### src/rtl/term_writer.sv
// ---------------------------------------------------------------------------
// term_writer
//   Character-stream front end for the memory-mapped text terminal. Accepts
//   one byte per valid/ready handshake, interprets printable and control
//   characters, keeps a cursor, and acts as bus master on the terminal
//   buffer port (single writes, full-screen clear, hardware scroll by
//   read-modify-write).
//
// Ports
//   clk        system clock (shared with the terminal buffer)
//   rst        synchronous reset, active low
//   in_valid   in_data holds a character
//   in_data    character byte
//   in_ready   a character can be accepted this cycle (IDLE only)
//   busy       clear or scroll sequence in progress
//   cur_row    cursor row, 0..ROWS-1
//   cur_col    cursor column, 0..COLS-1
//   mem_ena    terminal buffer access enable
//   mem_rw     `MEM_READ / `MEM_WRITE
//   mem_addr   linear index row*COLS+col
//   mem_wdata  {24'b0, char}
//   mem_rdata  buffer read data, valid the cycle after a read access
// ---------------------------------------------------------------------------
`ifndef DATA_BUS
`define DATA_BUS 31:0
`endif
`ifndef MEM_READ
`define MEM_READ 1'b0
`endif
`ifndef MEM_WRITE
`define MEM_WRITE 1'b1
`endif

module term_writer #(
  parameter int          COLS  = 70,
  parameter int          ROWS  = 30,
  parameter logic [7:0]  BLANK = 8'h20
) (
  input  logic             clk,
  input  logic             rst,
  input  logic             in_valid,
  input  logic [7:0]       in_data,
  output logic             in_ready,
  output logic             busy,
  output logic [4:0]       cur_row,
  output logic [6:0]       cur_col,
  output logic             mem_ena,
  output logic             mem_rw,
  output logic [`DATA_BUS] mem_addr,
  output logic [`DATA_BUS] mem_wdata,
  input  logic [`DATA_BUS] mem_rdata
);

  typedef enum logic [2:0] {IDLE, PUT, SCR_RD, SCR_WR, CLR} state_t;

  localparam logic [4:0]  ROW_LAST      = 5'(ROWS - 1);
  localparam logic [6:0]  COL_LAST      = 7'(COLS - 1);
  localparam logic [6:0]  COLS7         = 7'(COLS);
  localparam logic [11:0] COLS12        = 12'(COLS);
  localparam logic [11:0] SCR_LAST      = 12'(COLS * (ROWS - 1) - 1);
  localparam logic [11:0] LAST_ROW_BASE = 12'(COLS * (ROWS - 1));
  localparam logic [11:0] CLR_LAST      = 12'(COLS * ROWS - 1);

  state_t      state, state_n;
  logic [4:0]  row_n;
  logic [6:0]  col_n;
  logic [11:0] idx, idx_n;          // sequence address for scroll/clear
  logic [7:0]  put_char, put_char_n;
  logic        put_adv, put_adv_n;  // PUT advances the column afterwards (not for BS)
  logic        clr_home, clr_home_n;// CLR homes the cursor at the end (FF, not scroll)
  logic        newline;
  logic [6:0]  tab_col;
  logic [11:0] cur_lin;

  // Only the character byte of the read data is moved during a scroll.
  logic unused_rdata;
  assign unused_rdata = ^mem_rdata[31:8];

  assign cur_lin  = 12'(32'(cur_row) * 32'(COLS) + 32'(cur_col));
  assign tab_col  = (cur_col | 7'd7) + 7'd1;
  assign in_ready = (state == IDLE);
  assign busy     = (state == SCR_RD) || (state == SCR_WR) || (state == CLR);

  // NOTE: sequential state uses non-blocking assignments so every register
  // samples the pre-edge values computed by the combinational block.
  always_ff @(posedge clk) begin
    if (!rst) begin
      state    <= IDLE;
      cur_row  <= '0;
      cur_col  <= '0;
      idx      <= '0;
      put_char <= '0;
      put_adv  <= 1'b0;
      clr_home <= 1'b0;
    end else begin
      state    <= state_n;
      cur_row  <= row_n;
      cur_col  <= col_n;
      idx      <= idx_n;
      put_char <= put_char_n;
      put_adv  <= put_adv_n;
      clr_home <= clr_home_n;
    end
  end

  always_comb begin
    // NOTE: every output of this block gets a default first, so no path
    // through the case statement can leave a latch behind.
    state_n    = state;
    row_n      = cur_row;
    col_n      = cur_col;
    idx_n      = idx;
    put_char_n = put_char;
    put_adv_n  = put_adv;
    clr_home_n = clr_home;
    newline    = 1'b0;
    mem_ena    = 1'b0;
    mem_rw     = `MEM_READ;
    mem_addr   = '0;
    mem_wdata  = '0;

    case (state)
      IDLE: begin
        if (in_valid) begin
          if (in_data >= 8'h20 && in_data <= 8'h7E) begin
            put_char_n = in_data;
            put_adv_n  = 1'b1;
            state_n    = PUT;
          end else begin
            case (in_data)
              8'h0A: newline = 1'b1;
              8'h0D: col_n = '0;
              8'h08: begin
                if (cur_col != '0) begin
                  col_n      = cur_col - 7'd1;
                  put_char_n = BLANK;
                  put_adv_n  = 1'b0;
                  state_n    = PUT;
                end
              end
              8'h09: begin
                if (tab_col >= COLS7) newline = 1'b1;
                else                  col_n   = tab_col;
              end
              8'h0C: begin
                idx_n      = '0;
                clr_home_n = 1'b1;
                state_n    = CLR;
              end
              default: ;
            endcase
          end
        end
      end

      PUT: begin
        mem_ena   = 1'b1;
        mem_rw    = `MEM_WRITE;
        mem_addr  = 32'(cur_lin);
        mem_wdata = {24'b0, put_char};
        state_n   = IDLE;
        if (put_adv) begin
          if (cur_col < COL_LAST) col_n   = cur_col + 7'd1;
          else                    newline = 1'b1;
        end
      end

      SCR_RD: begin
        mem_ena  = 1'b1;
        mem_rw   = `MEM_READ;
        mem_addr = 32'(idx + COLS12);
        state_n  = SCR_WR;
      end

      // The read issued in SCR_RD returns this cycle and is written one row up.
      SCR_WR: begin
        mem_ena   = 1'b1;
        mem_rw    = `MEM_WRITE;
        mem_addr  = 32'(idx);
        mem_wdata = {24'b0, mem_rdata[7:0]};
        if (idx == SCR_LAST) begin
          idx_n   = LAST_ROW_BASE;
          state_n = CLR;
        end else begin
          idx_n   = idx + 12'd1;
          state_n = SCR_RD;
        end
      end

      CLR: begin
        mem_ena   = 1'b1;
        mem_rw    = `MEM_WRITE;
        mem_addr  = 32'(idx);
        mem_wdata = {24'b0, BLANK};
        if (idx == CLR_LAST) begin
          state_n = IDLE;
          if (clr_home) begin
            row_n = '0;
            col_n = '0;
          end
        end else begin
          idx_n = idx + 12'd1;
        end
      end

      default: state_n = IDLE;
    endcase

    // Row advance shared by LF, TAB overflow and column wrap: at the bottom
    // row the cursor parks at column 0 and a scroll is started.
    if (newline) begin
      col_n = '0;
      if (cur_row < ROW_LAST) begin
        row_n = cur_row + 5'd1;
      end else begin
        row_n      = ROW_LAST;
        idx_n      = '0;
        clr_home_n = 1'b0;
        state_n    = SCR_RD;
      end
    end
  end

endmodule

### config.mk
export PLATFORM = ihp-sg13g2
export DESIGN_NAME = term_writer
export DESIGN_NICKNAME = d
export VERILOG_FILES = /design/src/rtl/term_writer.sv
export SDC_FILE = /design/constraint.sdc
export NUM_CORES = 1
export LEC_CHECK = 0
export BUFFER_PORTS_ARGS = -buffer_cell sg13g2_buf_2
export CAP_MARGIN = 10
export CORE_ASPECT_RATIO = 0.8
export CORE_MARGIN = 25
export CORE_UTILIZATION = 40
export DETAILED_ROUTE_END_ITERATION = 8
export PLACE_DENSITY = 0.59
export RECOVER_POWER = 50
export SETUP_SLACK_MARGIN = 0.15
export SYNTH_ARGS = -nofsm -noshare
export SYNTH_HDL_FRONTEND = slang
export SYNTH_SLANG_ARGS = --single-unit
### constraint.sdc
create_clock -name clk -period 1.55 [get_ports clk]
set_input_delay 0.0775 -clock clk [delete_from_list [all_inputs] [get_ports clk]]
set_output_delay 0.0775 -clock clk [all_outputs]
set_load 0.02 [all_outputs]
=== After elaboration in Yosys (flattened, before gate mapping) ===
Index checks and enable logic that the tools add are counted.

* Flip-flop bits (word level): 37
* Input port bits: 43
* Logic and storage cells: 114

* Add/sub/neg operators: 7
* Multipliers: 1
* $lt $le $gt $ge: 5
* Eq/ne operators: 20
* Multiplexer cells: 55
* Bitwise operators: 1
* Reductions and logical operators: 18

{| class="wikitable"
|+ Operators by type and width
! kind !! count
|-
| two-way mux 12 bit || 7
|-
| two-way mux 7 bit || 8
|-
| case mux 7 bit (3 select lines) || 2
|-
| equality test 8 x 4 -> 1 bit (second input constant) || 5
|-
| case mux 13 bit (3 select lines) || 1
|-
| case mux 12 bit (3 select lines) || 1
|-
| two-way mux 5 bit || 5
|-
| two-way mux 8 bit || 3
|-
| case mux 8 bit (3 select lines) || 1
|-
| two-way mux 3 bit || 7
|-
| two-way mux 1 bit || 16
|-
| adder 7 x 1 -> 7 bit (second input constant) || 2
|-
| adder 12 x 7 -> 13 bit (second input constant) || 1
|-
| adder 12 x 1 -> 12 bit (second input constant) || 1
|-
| adder 12 x 7 -> 12 bit || 1
|-
| equality test 12 x 11 -> 1 bit (second input constant) || 1
|-
| equality test 12 bit (second input constant) || 1
|-
| case mux 3 bit (4 select lines) || 1
|-
| multiplier 5 x 6 -> 11 bit (second input constant) || 1
|-
| != test 2 bit (second input constant) || 5
|-
| AND reduction 10 bit || 1
|-
| nonzero test 2 bit || 5
|-
| greater-or-equal comparator 8 x 6 -> 1 bit (second input constant) || 1
|-
| less-or-equal comparator 8 x 7 -> 1 bit (second input constant) || 1
|-
| 24 further kinds || 29
|}

=== Logic depth before layout (Yosys ltp) ===
Gate-level depths: netlist (run 1).

* Depth after elaboration: 9
* Gate-level depth with buffers: 10
* Mapped depth without buffers: 8

=== Least setup slack after synthesis (run 1) ===
No wires, ideal clock.

* Kind: register to output
* Start: register cur_row[0]
* End: output mem_addr[10]
* Arrival time: 1,403 ps
* Setup slack: 69 ps
* Cell stages (with the launch flop): 10
* Path buffers: 1
* Cell sequence: dfrbpq_1 -> buf_16 -> nand2_2 -> mux2_1 -> xnor2_1 -> o21ai_1 -> a221oi_1 -> or3_2 -> o21ai_1 -> o21ai_1

* Cells in the longest elaborated chain, start to end: 3

{| class="wikitable"
|+ Ends and longest elaborated chain
! element !! line !! text
|-
| from (decl) || 45 || <nowiki>output logic [4:0] cur_row,</nowiki>
|-
| from (signal assigned) || 97 || <nowiki>cur_row <= row_n;</nowiki>
|-
| multiplier 5 x 6 -> 11 bit || 79 || <nowiki>assign cur_lin = 12'(32'(cur_row) * 32'(COLS) + 32'(cur_col));</nowiki>
|-
| adder 12 x 7 -> 12 bit || 79 ||
|-
| case mux 13 bit (3 select lines) || 122 || <nowiki>case (state)</nowiki>
|-
| to (decl) || 49 || <nowiki>output logic [`DATA_BUS] mem_addr,</nowiki>
|}

Every way passes these cells.

=== Worst setup path after layout (run 1) ===
* Start: register cur_col[3]
* End: output mem_addr[11]

* Cells in the longest elaborated chain, start to end: 2

{| class="wikitable"
|+ Ends and longest elaborated chain
! element !! line !! text
|-
| from (decl) || 46 || <nowiki>output logic [6:0] cur_col,</nowiki>
|-
| from (signal assigned) || 98 || <nowiki>cur_col <= col_n;</nowiki>
|-
| adder 12 x 7 -> 12 bit || 79 ||
|-
| case mux 13 bit (3 select lines) || 122 ||
|}

Every way passes these cells.

==> reports/results.tsv, run 1 <==
metric	value	unit
grt.overflow.total	0	
period_share	111.5	%
dp_cells	694	
hp-start	in_data[4]	
fmax	578.7	MHz
rr_worst_depth	11	
cts_tree	built	
syn_area_per_cell	12.16	um^2
ys_ff_latch	36	
synthToLayoutAreaGrowth	24.09	%
final_area	8524	um^2
tightest_slew	0.2595	ns
dr.pass1.iters	4	
cts.sinks	36	
finalClockSkew	0.005656	ns
violations	setup timing	
ys_types	39	
p_leak	529.6	nW
worstReg2RegEnd	cur_col[0]$_SDFFE_PP0P_	
peakVddDrop	5010	uV
root_buffer	buf_8	
crit_type	reg -> out	
rows	30	
cts.reportedPaths.clkPinSlew	0.03	ns
drcViolationCount	0	
grt_pass1_vias	4250	
hold_end	put_char[4]$_SDFFE_PN0P_	
rr_startpoint	cur_col[3]$_SDFFE_PP0P_	
grt_util_all_layers	7.257	%
yosysWarnings	1	
status	finished with violations	
numCtsBuffers	9	
place_area	7675	um^2
slew_headroom	89.65	%
drv_fanout	0	
fin_ws	-0.1781	ns
tap_cells	0	
clk_latency	0.18	ns
synth_flop_cell	dfrbpq_1	
hold_violations	0	
grt_setup_unrepaired	yes	
port_buffers	55	
drtIter0Drc	338	
fp.dieArea	32860	um^2
clock_path_buffers	2	
critPathLaunchType	register	
synth.largest_area_cell	dfrbpq_1	
final_nets	790	
place_ws	0.007278	ns
instances_no_fill	751	
syn_area	6869	um^2
drv_slew	0	
routedWlPerCell	24.37	um
synth_cells	565	
grt_max_degree	9	
synth_top_area_share	25.68	%
hold_path_depth	3	
end_kind	output pin	
htree_levels	3	
hold_slack	0.1226	ns
required	1.47	ns
layout-drive-gt1-share	18.51	%
die_width	196.5	um
path_max_fanout	5	
gp_congestion	0.5193	
start_util	41.51	%
design.portCount	123	
rrSetupSlack	-0.10	ns
ant_nets	0	
vias	4224	
cp.arrival	1.65	ns
setup_viol	15	
hp-class	in -> reg	
avgViaCountPerCell	5.625	
diodes	0	
power.density	257.7	nW/um^2
p_total	2.196	mW
core	16550	um^2
fp.dieH	167.2	um
dp_hpwl	14400	um
synth_area_leaders	dfrbpq_1 26%, nor2_1 6.9%, buf_1 6.6%	
antenna_found_initial	0	
hold_buffers	0	
layout_min_cycle_time	1.728	ns
drt_wl_total	18310	um
grt_first_pass_wirelength	27810	um
max_cap_viol_count	0	
ys_seq_area_share	25.68	%
stage by stage:
stage	util, %	TNS (ns)
final	51.51	-1.416
after global routing	51.51	-3.975
after CTS	49.64	-0.9821
after detailed placement	46.38	0
after global placement	46.38	-0.001736
after floorplan	-	0
placed cells by master, fill, tap and decap left out, drive strengths merged, types with 3 or more instances in the layout:
master,Yosys,final
nand3,19,19
tiehi,1,36
tielo,1,43
a21oi,43,43
or3,6,6
nor2,67,67
xor2,8,8
and4,3,3
nand3b,6,6
mux2,6,6
a221oi,5,5
o21ai,49,49
nor4,12,12
a21o,6,6
buf,92,197
inv,30,34
nand2,45,45
xnor2,14,14
dfrbpq,36,36
or4,3,3
nor2b,20,20
and2,15,15
nand4,14,14
a22oi,31,31
nand2b,8,8
nor3,21,21
worst max path at each step:
stage | start | to | cells after the start
5_1_grt | cur_col[2]$_SDFFE_PP0P_ | mem_addr[11] | 10
3_5_place_dp | cur_row[1]$_SDFFE_PN0P_ | mem_addr[5] | 11
2_1_floorplan | cur_row[0]$_SDFFE_PN0P_ | mem_addr[5] | 9
4_1_cts | cur_col[3]$_SDFFE_PP0P_ | mem_addr[11] | 10
6_report | cur_col[3]$_SDFFE_PP0P_ | mem_addr[11] | 10
3_3_place_gp | cur_col[3]$_SDFFE_PP0P_ | mem_addr[5] | 10
cells in the mapped netlist (all sizes together) (5+ instances only):
| library cell | number |
|---|---|
| or3 | 6 |
| nor2b | 20 |
| buf | 92 |
| xnor2 | 14 |
| o21ai | 49 |
| inv | 30 |
| a21o | 6 |
| nor4 | 12 |
| nand2b | 8 |
| a21oi | 43 |
| dfrbpq | 36 |
| a221oi | 5 |
| and2 | 15 |
| nor2 | 67 |
| a22oi | 31 |
| xor2 | 8 |
| nor3 | 21 |
| nand3 | 19 |
| nand3b | 6 |
| nand4 | 14 |
| mux2 | 6 |
| nand2 | 45 |
critical path, cell delays in order, from the launching register on:
cell and delay (ns):
dfrbpq_2 0.21, nor2b_2 0.10, nor4_2 0.16, a221oi_1 0.13, buf_2 0.13, o21ai_1 0.13
a221oi_1 0.10, or3_2 0.21, o21ai_1 0.13, o21ai_1 0.07, buf_2 0.10
cells by family (layout without fill, tap and decap cells):
| group | after synthesis | count (layout) | synth area share (%) |
|---|---|---|---|
| AND/OR/NAND/NOR | 243 | 243 | 32.55 |
| AO/OA/AOI/OAI | 134 | 134 | 19.21 |
| buffers and inverters | 122 | 231 | 16.11 |
| flip-flops | 36 | 36 | 25.68 |
| XOR/XNOR | 22 | 22 | 4.649 |
| multiplexers | 6 | 6 | 1.585 |
| other | 2 | 79 | 0.2113 |
state kept, by name, summed over array words and instances (netlist names):
| register | flops |
|---|---|
| state | 3 |
| clr_home | 1 |
| put_adv | 1 |
| cur_row | 5 |
| put_char | 7 |
| cur_col | 7 |
| idx | 12 |
layer usage:
| metal | wire length, um | vias to the layer above | global-route usage (%) |
|---|---|---|---|
| Metal5 | 25 | - | 0 |
| Metal4 | 600 | 3 | 0 |
| Metal3 | 8530 | 125 | 12.32 |
| Metal2 | 9149 | 1886 | 17.20 |
| Metal1 | - | 2210 | - |
area by class of cell:
| type | instances | area [um^2] |
|---|---|---|
| clock buffers | 11 | 226.8 |
| clock inverters | 4 | 21.77 |
| fillers | 1061 | 8023 |
| inverters | 30 | 168.7 |
| multi-input cells | 405 | 4075 |
| flip-flops and latches | 36 | 1782 |
| tie cells | 79 | 573.4 |
| repair buffers | 186 | 1677 |
where the power goes:
part | total [mW] | switching, mW | internal (mW)
registers | 1.28 | 0.00451 | 1.27
logic | 0.167 | 0.121 | 0.0462
clock network | 0.753 | 0.304 | 0.449
repair_timing:
| item | in CTS | in global routing |
|---|---|---|
| pin swaps | 22 | 24 |
| setup buffers | 18 | 24 |
| setup endpoints to repair | 27 | 51 |
| gates resized for setup | 28 | 35 |
No activity file was read; power rests on OpenSTA's default activity.
==> inputs of run 2 (changes only) <==
- SETUP_SLACK_MARGIN: 0.15 -> default
==> reports/results.tsv, run 2 (same netlist as run 1, synthesis figures left out) <==
metric	value	unit	change
required	1.47	ns	about the same
fin_ws	-0.1588	ns	+0.01927 ns
core	16550	um^2	unchanged
die_width	196.5	um	unchanged
p_leak	538.8	nW	+1.7%
grt_max_degree	9		unchanged
fmax	585.2	MHz	+1.1%
design.portCount	123		unchanged
final_common_cell	buf_1		
p_int	1.749	mW	-0.99%
crit_type	reg -> out		
gp_congestion	0.5705		+9.9%
dp_cells	700		+0.86%
numCtsBuffers	9		unchanged
vias	4142		-1.9%
grt_first_pass_wirelength	27040	um	-2.7%
seq_power_share	59.2	%	+1.1 points
layout_min_cycle_time	1.709	ns	-0.01927 ns
clock_path_buffers	2		unchanged
port_buffers	55		unchanged
violations	setup timing		
rows	30		unchanged
start_util	41.51	%	unchanged
mostFrequentLayoutCells	94 x buf_1, 66 x buf_2, 62 x nor2_1, 49 x o21ai_1, 43 x tielo		
critPathLaunchType	register		
fp.dieH	167.2	um	unchanged
drt_wl_total	17740	um	-3.1%
reg_top3	idx: 12 flops, cur_col: 7 flops, put_char: 7 flops		
cts.reportedPaths.clkPinSlew	0.03	ns	about the same
instances_no_fill	736		-2.0%
dr.pass1.iters	4		unchanged
hold_violations	0		unchanged
period_share	110.2	%	-1.2 points
largest_register_ffs	12		unchanged
peakVddDrop	7851	uV	+57%
root_buffer	buf_8		
place_ws	-0.04355	ns	-0.05083 ns
routedWlPerCell	24.11	um	-1.1%
clkPwrFrac	33.2	%	-1.1 points
power.density	257.8	nW/um^2	about the same
drcViolationCount	0		unchanged
regMostFlops	idx		
clk_latency	0.18	ns	about the same
post-route-util	50.59	%	-0.92 points
path_max_fanout	6		+1
grt_pass1_vias	4150		-2.4%
hp-class	in -> reg		
p_total	2.158	mW	-1.7%
diodes	0		unchanged
drv_fanout	0		unchanged
wl_metal2	8673	um	-5.2%
slew_headroom	88.77	%	-0.88 points
layout-drive-gt1-share	18.21	%	-0.30 points
tightest_slew	0.2816	ns	+0.02212 ns
tap_cells	0		unchanged
synthToLayoutAreaGrowth	21.87	%	
wl_metal4	439	um	-27%
finalClockSkew	0.007209	ns	+0.001553 ns
max_cap_viol_count	0		unchanged
hold_slack	0.1338	ns	+0.01120 ns
cts_tree	built		
grt_setup_unrepaired	yes		
setup_tns	-0.9674	ns	+0.4485 ns
cts.sinks	36		unchanged
switching_share	18.91	%	-0.62 points
drv_slew	0		unchanged
htree_levels	3		unchanged
ant_nets	0		unchanged
end_kind	output pin		
status	finished with violations		
final_nets	777		-1.6%
route.metal3.wl	8631	um	+1.2%
p_sw	408.1	uW	-4.9%
place_area	7722	um^2	+0.61%
comb_power_share	7.6	%	about the same
grt_util_all_layers	7.090	%	-0.17 points
fp.dieArea	32860	um^2	unchanged
dp_hpwl	14390	um	about the same
rrSetupSlack	0.07	ns	+0.17 ns
avgViaCountPerCell	5.628		about the same
final_area	8372	um^2	-1.8%
setup_viol	8		-7
grt.overflow.total	0		unchanged
cp.arrival	1.63	ns	-0.02 ns
drtIter0Drc	297		-12%
antenna_found_initial	0		unchanged
-- run 2: cell count changes in the layout (fill, tap and decap cells not counted), moves of 2 or more --
cell / before / now
buf_8: 20 / 17
nand2b_2: 2 / 0
dfrbpq_1: 26 / 29
dfrbpq_2: 10 / 7
a21oi_1: 41 / 38
a21oi_2: 2 / 5
buf_1: 108 / 94
nand2b_1: 6 / 8
-- run 2: repair_timing --
item | in CTS | in global routing
endpoints found under the setup margin | 10 | 31
setup buffers | 9 | 14
gates cloned | 0 | 0
gates resized for setup | 23 | 27
pin swaps | 20 | 28
hold buffers | 0 | 0
-- run 2: metal layers --
layer | vias to the layer above | GRT usage, % | part of all wire [%]
Metal5 | - | 0 | 0
Metal4 | 0 | 0.1469 | 2.5
Metal3 | 82 | 12.33 | 49
Metal2 | 1878 | 16.28 | 49
Metal1 | 2182 | - | -
-- run 2: cell type report --
type / count / area, um^2
fill: 1048 / 8176
multi-input combinational: 405 / 4079
sequential: 36 / 1776
timing repair buffer: 173 / 1542
tie: 79 / 573.4
clock buffer: 9 / 212.3
inverter: 30 / 166.9
clock inverter: 4 / 21.77
-- run 2: path summary, 6_finish.rpt --
| kind | start | endpoint | cells past startpoint |
|---|---|---|---|
| min | in_data[4] | put_char[4]$_SDFFE_PN0P_ | 3 |
| min reg2reg | clr_home$_SDFF_PN0_ | clr_home$_SDFF_PN0_ | 2 |
| max | cur_row[2]$_SDFFE_PN0P_ | mem_addr[6] | 12 |
| max reg2reg | cur_col[3]$_SDFFE_PP0P_ | idx[9]$_SDFF_PN0_ | 11 |
-- run 2: power groups by stage --
| stage | Sequential (mW) | Clock (mW) | Combinational, mW |
|---|---|---|---|
| final | 1.28 | 0.717 | 0.164 |
| after detailed placement | 1.29 | 0 | 0.152 |
| after CTS | 1.28 | 0.745 | 0.153 |
| after floorplan | 1.29 | 0 | 0.129 |
| after global routing | 1.28 | 0.789 | 0.182 |
| after global placement | 1.29 | 0 | 0.151 |
-- run 2: critical path: stages, from the launching register on --
cell      delay [ns]
dfrbpq_2        0.22
buf_8           0.09
and2_1          0.08
a22oi_1         0.10
xnor2_1         0.18
buf_1           0.11
nor2_1          0.04
nor3_2          0.17
buf_1           0.12
nor2_2          0.04
xnor2_1         0.08
a21o_1          0.13
buf_8           0.08
==> inputs of run 3 (changes only) <==
- CORE_MARGIN: 25 -> 20
- MAX_ROUTING_LAYER: default -> Metal4
==> reports/results.tsv, run 3 (same netlist as run 1, synthesis figures left out) <==
metric	value	unit	change
hold_violations	0		unchanged
vias	4207		+1.6%
grt.overflow.total	0		unchanged
fp.dieArea	29320	um^2	-11%
final_nets	781		+0.51%
grt_first_pass_wirelength	27170	um	+0.48%
required	1.47	ns	about the same
port_buffers	55		unchanged
rrSetupSlack	-0.01	ns	-0.08 ns
grt_pass1_vias	4339		+4.6%
largest_register_ffs	12		unchanged
fp.dieH	157.2	um	-6.0%
path_max_fanout	4		-2
cp.arrival	1.63	ns	about the same
drt_wl_total	17550	um	-1.1%
status	finished with violations		
diodes	0		unchanged
period_share	110.3	%	about the same
peakVddDrop	4923	uV	-37%
rows	30		unchanged
place_area	7758	um^2	+0.47%
cts.reportedPaths.clkPinSlew	0.03	ns	about the same
layout-drive-gt1-share	19.19	%	+0.98 points
start_util	41.51	%	unchanged
setup_tns	-0.9739	ns	-0.006520 ns
root_buffer	buf_8		
dr.pass1.iters	5		+1
critPathLaunchType	register		
drv_fanout	0		unchanged
numCtsBuffers	9		unchanged
cts_tree	built		
regArea	1773	um^2	-0.20%
final_common_cell	buf_1		
htree_levels	3		unchanged
hp-class	in -> reg		
routedWlPerCell	23.72	um	-1.6%
grt_setup_unrepaired	yes		
tightest_slew	0.3093	ns	+0.02766 ns
slew_headroom	87.66	%	-1.1 points
drv_slew	0		unchanged
ant_nets	0		unchanged
end_kind	output pin		
dp_hpwl	14180	um	-1.4%
mostFrequentLayoutCells	96 x buf_1, 69 x buf_2, 58 x nor2_1, 49 x o21ai_1, 43 x tielo		
design.portCount	123		unchanged
avgViaCountPerCell	5.685		+1.0%
crit_type	reg -> out		
fillCellCount	1045		-0.29%
regMostFlops	idx		
final_area	8444	um^2	+0.87%
layout_min_cycle_time	1.710	ns	+0.001186 ns
gp_congestion	0.6823		+20%
max_cap_viol_count	0		unchanged
die_width	186.5	um	-5.1%
drcViolationCount	0		unchanged
violations	setup timing		
setup_viol	10		+2
multiInputGateArea	4117	um^2	+0.93%
post-route-util	51.03	%	+0.44 points
fmax	584.8	MHz	about the same
reg_top3	idx: 12 flops, cur_col: 7 flops, put_char: 7 flops		
clk_latency	0.17	ns	about the same
finalClockSkew	0.006892	ns	-0.0003167 ns
p_leak	536.8	nW	-0.37%
cts.sinks	36		unchanged
drtIter0Drc	333		+12%
synthToLayoutAreaGrowth	22.93	%	
tap_cells	0		unchanged
core	16550	um^2	unchanged
grt_util_all_layers	11.07	%	+4.0 points
clock_path_buffers	2		unchanged
grt_max_degree	9		unchanged
antenna_found_initial	0		unchanged
power.density	258.4	nW/um^2	+0.24%
fin_ws	-0.1600	ns	-0.001186 ns
==> run 3: cell types whose count changed in the layout (fill, tap and decap cells not counted), sizes merged <==
cell  change
buf       +4
==> run 3: area by class of cell <==
type,instances,share of cell area [%]
Timing Repair Buffer,177,18.69
Sequential cell,36,20.99
Clock inverter,4,0.2578
Clock buffer,9,2.514
Inverter,30,1.998
Tie cell,79,6.790
Multi-Input combinational cell,405,48.75
==> run 3: worst paths after layout <==
kind / end / depth (start not counted) / from
worst min-delay path: put_char[4]$_SDFFE_PN0P_ / 3 / in_data[4]
worst min register to register: put_char[6]$_SDFFE_PN0P_ / 2 / put_char[6]$_SDFFE_PN0P_
worst max-delay path: mem_addr[5] / 11 / cur_col[3]$_SDFFE_PP0P_
worst max register to register: cur_col[2]$_SDFFE_PP0P_ / 13 / cur_col[3]$_SDFFE_PP0P_
==> run 3: power by group <==
part | total [mW] | internal [mW] | switching (mW)
registers | 1.28 | 1.27 | 0.00468
clock network | 0.734 | 0.434 | 0.299
logic | 0.172 | 0.0495 | 0.123
==> run 3: worst max-delay path, stage by stage, from the launching register on <==
cell	delay [ns]
dfrbpq_2	0.21
and2_1	0.09
nor4_2	0.16
a221oi_1	0.12
buf_2	0.12
o21ai_1	0.12
buf_1	0.10
nand4_1	0.11
a21oi_1	0.10
a21oi_1	0.05
o21ai_1	0.14
buf_2	0.14
==> run 3: stage by stage <==
step	setup WS (ns)	instances	total power, mW	hold slack [ns]
6_report	-0.1600	740	2.182	0.1292
5_1_grt	-0.2662	740	2.259	0.1272
4_1_cts	-0.1718	734	2.181	0.1150
3_5_place_dp	-0.06589	707	1.441	0.3045
3_3_place_gp	-0.05606	707	1.439	0.3050
2_1_floorplan	0.06921	642	1.414	0.2059
==> run 3: layer usage <==
layer | up-vias | global-route usage [%] | wire [um]
Metal1 | 2188 | - | -
Metal5 | - | - | 0
Metal3 | 134 | 13.78 | 8131
Metal2 | 1885 | 18.61 | 8746
Metal4 | 0 | 0 | 676
==> run 3: timing repair <==
action	in CTS	in global routing
resized for setup	22	41
pin swaps	13	24
setup buffers	15	6
setup endpoints to repair	10	37
hold buffers	0	0
hold endpoints to repair	0	0
